==> src/rtl/pdm_mic_capture.sv <==
// PDM microphone front end: divides clk into M_CLK, boxcar-decimates the bit stream,
// packs two 16-bit samples per word and writes them into a memory ring buffer.
module pdm_mic_capture #(
    parameter int          CLK_DIV    = 25,
    parameter int          DECIMATION = 64,
    parameter logic [31:0] BASE_ADDR  = 32'h0000_0000,
    parameter int          BUF_WORDS  = 1024
) (
    input  logic        clk,
    input  logic        rst_n,
    input  logic        enable_i,
    input  logic        m_data_i,
    output logic        m_clk_o,
    output logic        m_lrsel_o,
    output logic        cyc_o,
    output logic        stb_o,
    output logic        we_o,
    output logic [31:0] addr_o,
    output logic [31:0] data_o,
    input  logic        ack_i,
    output logic        overrun_o,
    output logic [31:0] words_written_o
);

    localparam int          DIV_W    = $clog2(CLK_DIV);
    localparam logic [DIV_W-1:0] DIV_LAST = DIV_W'(CLK_DIV - 1);
    localparam logic [15:0] DEC_LAST = 16'(DECIMATION - 1);
    localparam logic [31:0] END_ADDR = BASE_ADDR + 32'(4 * BUF_WORDS);

    typedef enum logic {IDLE, WRITE} state_t;

    logic [1:0]       sync_reg;
    logic [DIV_W-1:0] div_cnt_reg;
    logic             m_clk_reg;
    logic [15:0]      acc_reg;
    logic [15:0]      bit_cnt_reg;
    logic             half_reg;
    logic [15:0]      low_reg;
    logic [31:0]      word_reg;
    logic             word_valid_reg;
    state_t           state_reg;
    state_t           state_next;

    logic        pdm_bit;
    logic        div_wrap;
    logic        bit_strobe;
    logic [15:0] sample_sum;
    logic [31:0] addr_inc;

    assign pdm_bit    = sync_reg[1];
    assign div_wrap   = enable_i && (div_cnt_reg == DIV_LAST);
    // A bit is taken on the falling edge of M_CLK, i.e. a wrap while M_CLK is high
    assign bit_strobe = div_wrap && m_clk_reg;
    assign sample_sum = acc_reg + {15'd0, pdm_bit};
    assign addr_inc   = addr_o + 32'd4;

    assign m_clk_o   = m_clk_reg;
    assign m_lrsel_o = 1'b0;

    always_ff @(posedge clk) begin
        if (!rst_n) begin
            sync_reg <= 2'b00;
        end else begin
            sync_reg <= {sync_reg[0], m_data_i};
        end
    end

    always_ff @(posedge clk) begin
        if (!rst_n || !enable_i) begin
            div_cnt_reg <= '0;
            m_clk_reg   <= 1'b0;
        end else if (div_wrap) begin
            div_cnt_reg <= '0;
            m_clk_reg   <= ~m_clk_reg;
        end else begin
            div_cnt_reg <= div_cnt_reg + 1'b1;
        end
    end

    // Decimator and packer; word_valid_reg is a one-cycle handoff to the write FSM
    always_ff @(posedge clk) begin
        if (!rst_n) begin
            acc_reg        <= '0;
            bit_cnt_reg    <= '0;
            half_reg       <= 1'b0;
            low_reg        <= '0;
            word_reg       <= '0;
            word_valid_reg <= 1'b0;
        end else begin
            word_valid_reg <= 1'b0;
            if (!enable_i) begin
                acc_reg     <= '0;
                bit_cnt_reg <= '0;
                half_reg    <= 1'b0;
                low_reg     <= '0;
            end else if (bit_strobe) begin
                if (bit_cnt_reg == DEC_LAST) begin
                    acc_reg     <= '0;
                    bit_cnt_reg <= '0;
                    if (half_reg) begin
                        word_reg       <= {sample_sum, low_reg};
                        word_valid_reg <= 1'b1;
                        half_reg       <= 1'b0;
                    end else begin
                        low_reg  <= sample_sum;
                        half_reg <= 1'b1;
                    end
                end else begin
                    acc_reg     <= sample_sum;
                    bit_cnt_reg <= bit_cnt_reg + 16'd1;
                end
            end
        end
    end

    always_ff @(posedge clk) begin
        if (!rst_n) begin
            state_reg <= IDLE;
        end else begin
            state_reg <= state_next;
        end
    end

    always_comb begin
        state_next = state_reg;
        case (state_reg)
            IDLE:    if (word_valid_reg) state_next = WRITE;
            WRITE:   if (ack_i)          state_next = IDLE;
            default: state_next = IDLE;
        endcase
    end

    always_comb begin
        cyc_o = 1'b0;
        stb_o = 1'b0;
        we_o  = 1'b0;
        if (state_reg == WRITE) begin
            cyc_o = 1'b1;
            stb_o = 1'b1;
            we_o  = 1'b1;
        end
    end

    // No skid buffer: any word arriving while a write is outstanding is lost
    always_ff @(posedge clk) begin
        if (!rst_n) begin
            addr_o          <= BASE_ADDR;
            data_o          <= '0;
            overrun_o       <= 1'b0;
            words_written_o <= '0;
        end else begin
            if (state_reg == IDLE) begin
                if (word_valid_reg) data_o <= word_reg;
            end else begin
                if (word_valid_reg) overrun_o <= 1'b1;
                if (ack_i) begin
                    words_written_o <= words_written_o + 32'd1;
                    addr_o          <= (addr_inc == END_ADDR) ? BASE_ADDR : addr_inc;
                end
            end
        end
    end

endmodule

==> config.mk <==
export PLATFORM = asap7
export DESIGN_NAME = pdm_mic_capture
export DESIGN_NICKNAME = d
export VERILOG_FILES = /design/src/rtl/pdm_mic_capture.sv
export SDC_FILE = /design/constraint.sdc
export NUM_CORES = 1
export LEC_CHECK = 0
export BUFFER_PORTS_ARGS = -buffer_cell BUFx2_ASAP7_75t_R
export CAP_MARGIN = 20
export CORE_UTILIZATION = 55
export CORNER = TC
export CTS_CLUSTER_DIAMETER = 15
export DETAILED_ROUTE_END_ITERATION = 16
export PLACE_DENSITY = 0.87
export SLEW_MARGIN = 20
export SYNTH_ARGS = -nofsm -noshare
export SYNTH_HDL_FRONTEND = slang
export SYNTH_SLANG_ARGS = --single-unit
==> constraint.sdc <==
# times in ps, capacitances in fF
create_clock -name clk -period 549 [get_ports clk]
set_input_delay 27.45 -clock clk [delete_from_list [all_inputs] [get_ports clk]]
set_output_delay 27.45 -clock clk [all_outputs]
set_load 5 [all_outputs]
**Word-level counts from Yosys, hierarchy flattened**

Index checks and enable logic that the tools add are counted.

- Input port bits: 5
- Output and inout port bits: 102
- Register bits: 188
- Word-level logic and storage cells: 48

- Reductions and logical operators: 14
- Eq/ne operators: 3
- Mux-type cells: 9
- Add/subtract/negate cells: 5
- Bitwise operators: 3

Operators with widths:

| kind | number |
|---|---|
| $add A32 B1 Y32 const B | 1 |
| $add A32 B3 Y32 const B | 1 |
| $eq A32 B13 Y1 const B | 1 |
| $mux W16 | 2 |
| $mux W32 | 1 |
| $add A16 B1 Y16 | 1 |
| $add A16 B1 Y16 const B | 1 |
| $eq A16 B6 Y1 const B | 1 |
| $reduce_and A2 Y1 | 5 |
| $reduce_and A4 Y1 | 2 |
| $add A5 B1 Y5 const B | 1 |
| $eq A5 B5 Y1 const B | 1 |
| $mux W1 | 5 |
| $not A1 Y1 | 3 |
| $reduce_and A3 Y1 | 1 |
| $logic_and A1 B1 Y1 | 2 |
| $logic_not A1 Y1 | 2 |
| $pmux W1 S2 | 1 |
| $reduce_or A2 Y1 | 1 |
| $logic_or A1 B1 Y1 | 1 |

**Longest topological paths before layout**

- Depth after elaboration: 4
- Mapped depth: 10
- Gate-level depth less buffers: 8

**Worst setup path before layout**

Ideal clock, no wire load.

- Path kind: flip-flop to flip-flop
- From: reg words_written_o[3]
- To: reg words_written_o[31]
- Slack: 134.7 ps
- Period minus slack after synthesis: 414.3 ps
- Cell stages (with the launch flop): 9
- Library setup time: 20.2 ps
- Arrival time: 394.1 ps
- Cells stage by stage: DFFHQNx1 > OR4x1 > OR5x1 > OR4x1 > OR5x1 > OR3x1 > OR2x2 > OAI21x1 > AND3x2

- Word-level cells in the longest chain between the ends: 1

RTL lines:

| item | RTL line | text |
|---|---|---|
| from (decl) | 22 | `output logic [31:0] words_written_o` |
| from (signal assigned) | 157 | `words_written_o <= words_written_o + 32'd1;` |
| $add A32 B1 Y32 | 157 |  |

No other way between the ends.
A chain may end at the register's enable or synchronous reset.

**Worst setup path in the final report**

- From: reg div_cnt_reg[1]
- To: reg word_reg[7]

- Word-level cells in the longest chain between the ends: 4

RTL lines:

| item | RTL line | text |
|---|---|---|
| from (decl) | 33 | `logic [DIV_W-1:0] div_cnt_reg;` |
| from (signal assigned) | 76 | `div_cnt_reg <= div_cnt_reg + 1'b1;` |
| $eq A5 B5 Y1 | 51 | `assign div_wrap = enable_i && (div_cnt_reg == DIV_LAST);` |
| $logic_and A1 B1 Y1 | 51 |  |
| $logic_and A1 B1 Y1 | 53 | `assign bit_strobe = div_wrap && m_clk_reg;` |
| $reduce_and A4 Y1 (no source line) | - |  |
| to (signal assigned) | 101 | `word_reg <= {sample_sum, low_reg};` |
| to (decl) | 39 | `logic [31:0] word_reg;` |

No other way between the ends.

==> out/metrics.yaml <==
run_status:
  status: "finished clean"
pwr:
  powerDensity_nw_per_um2: 5650
  ir_drop_uv: 1980
  p_clk_share_pct: 45.6
  switching_share_pct: 24.1
  p_seq_share_pct: 52.8
  power_frac_comb_pct: 1.6
  internal-power_mw: 0.576
  p_sw_mw: 0.183
  p_leak_nw: 136
timing:
  setup_viol: 0
  tns_ps: 0
  period_minus_slack_ps: 442
  tightest_slew_ps: 166
  skew_ps: 6.73
  hold_violations: 0
  fin_crit_sh_pct: 80.5
  finalMaxSlewViolations: 0
  rsz0062_at_grt: "no"
  layout_setup_ws_ps: 107
  maxSlewHeadroom_pct: 48.1
  fmax_mhz: 2260
logic_synthesis:
  synthDistinctLibCells: 28
  yosysMostFrequentCell: "DFFHQNx1"
  async_reset_ff_share_pct: 0
  post_synth.cell_area_avg_sq_um: 0.130
  synthTopCellsByCount: "DFFHQNx1 (186), INVx1 (144), NAND2x1 (108)"
  ys_top_cells_by_area: "DFFHQNx1 (46%), NAND2x1 (8.0%), OA211x2 (7.6%), INVx1 (5.3%), AND3x1 (4.9%)"
  synth_cells: 912
  synth_top_cell_by_area: "DFFHQNx1"
  yosys_warnings: 1
  synth_top_area_share_pct: 45.8
  ys.flop_type: "DFFHQNx1"
  synth_seq_area_share_pct: 45.8
  syn_area_sq_um: 118
  ys_seq_elements: 186
cts:
  cts_hold_buf: 7
  cts_num_sinks: 186
  cts_tree: "done"
  cts_root_buffer: "BUFx4"
  clock_path_buffers: 2
  h-tree-depth: 4
  cts_resized: 0
  cts_setup_buffers: 0
  clkSlewWorstSetupHoldPaths_ps: 20
  cts_buffers: 17
  clk_latency_ps: 87
setup_path:
  crit_end: "word_reg[7]"
  critPathRequiredTime_ps: 620
  ff2ff_setup_slack_ps: 107
  cp-start-kind: "flip-flop"
  path_class: "reg2reg"
  reg2reg_to: "word_reg[7]"
  arrival_ps: 513
  cp-startpoint: "div_cnt_reg[1]"
  crit_fanout: 48
  endpoint_kind: "flip-flop"
  r2r-start: "div_cnt_reg[1]"
  r2r_cells: 9
global_routing:
  overflow: 0
  grt_pass1_wl_um: 3250
  grtUsageTotal_pct: 8.58
  grt_start_max_net_pins: 119
  grt_pass1_vias: 7230
drt:
  wl_um: 2000
  drt-initial-drc-count: 249
  vias: 7857
  drt_pass1_iterations: 4
  viasPerCell: 7.01
  drc: 0
  drt-wirelength-per-cell_um: 1.78
  ant_nets: 0
placement:
  io_buffers: 103
  place_worst_setup_slack_ps: 116
  dpl.hpwl_um: 1380
  gp_congestion: 0.576
final_layout:
  multi_input_area_sq_um: 54.3
  drive_gt1_share_pct: 33.0
  nets: 1005
  nFillCells: 983
  syn_to_final_growth_pct: 13.5
  regArea_sq_um: 54.2
  antennaDiodeCount: 0
floorplan:
  start_util_pct: 55.5
  core_region_area_sq_um: 213
  num_rows: 54
  die_w_um: 16.7
  die_area_sq_um: 278
  num_io_pins: 107
  die_h_um: 16.7
worst_hold_path:
  hold_class: "in2reg"
  min_from: "enable_i"
flow_run:
  max-cap-violations: 0
-- power by group through the flow --
stage                     clock network [mW]  logic, mW  registers, mW
after floorplan                            0    0.00937          0.417
after global placement                     0    0.00946          0.417
after detailed placement                   0    0.00942          0.417
after CTS                              0.348     0.0103          0.402
after global routing                   0.360     0.0125          0.401
final                                  0.347     0.0119          0.401
-- critical path, stage by stage (launching register included) --
cell,delay [ps]
DFFHQNx1,69
NAND2x1,14
OR5x1,67
OR2x2,58
NOR2x1,34
NAND2x1,21
OR2x2,48
BUFx6f,46
NAND2x1,22
OA211x2,29
-- cell families after synthesis --
| family | after synthesis | share of synthesized area (%) |
|---|---|---|
| AND/OR/NAND/NOR | 341 | 26.0 |
| buffers and inverters | 193 | 8.34 |
| flip-flops | 186 | 45.8 |
| XOR/XNOR | 42 | 5.71 |
| other | 1 | 0.0369 |
| AO/OA/AOI/OAI | 149 | 14.1 |
-- final cells by class --
type	instances	share of cell area [%]
Clock buffer	19	2.98
Clock inverter	13	2.39
Inverter	144	4.69
Multi-Input combinational cell	532	40.4
Sequential cell	186	40.4
Tap cell	108	2.34
Tie cell	3	0.0977
Timing Repair Buffer	116	6.75
-- routing by layer --
metal	vias up	wire length [um]	part of all wire [%]	global-route usage [%]
M2	4146	780	39	19.9
M7	-	0	0	0
M4	79	185	9.3	2.51
M5	0	55	2.8	2.22
M1	3193	-	-	-
M3	439	975	49	17.2
M6	0	0	0	0
-- per-stage QoR --
stage / util, % / hold slack, ps / instances / cell area [sq um] / total power [mW]
5_1_grt: 63.0 / 3.66 / 1121 / 134 / 0.774
2_1_floorplan: - / 33.5 / 914 / 119 / 0.426
3_3_place_gp: 59.0 / 49.6 / 1079 / 126 / 0.426
6_report: 63.0 / 5.89 / 1121 / 134 / 0.760
3_5_place_dp: 59.0 / 49.8 / 1079 / 126 / 0.426
4_1_cts: 62.6 / 0.423 / 1118 / 134 / 0.760
-- how the worst min path moves through the flow --
stage                                 to  cells after the start
after global placement       sync_reg[1]                      1
after detailed placement     sync_reg[1]                      1
final                     bit_cnt_reg[1]                      4
after floorplan              sync_reg[0]                      1
after CTS                    sync_reg[0]                      4
after global routing      bit_cnt_reg[1]                      4
-- cells in the final DEF, fill, tap and decap left out, types with 22 or more instances in the layout --
cell,Yosys,final
INVx1,144,144
DFFHQNx1,186,186
OR2x2,22,22
NAND2x1,108,108
BUFx2,49,110
AND3x1,66,66
AND2x2,36,36
OR3x1,53,53
OA211x2,77,77
XNOR2x2,35,35
Power figures use the tool's default switching activity.
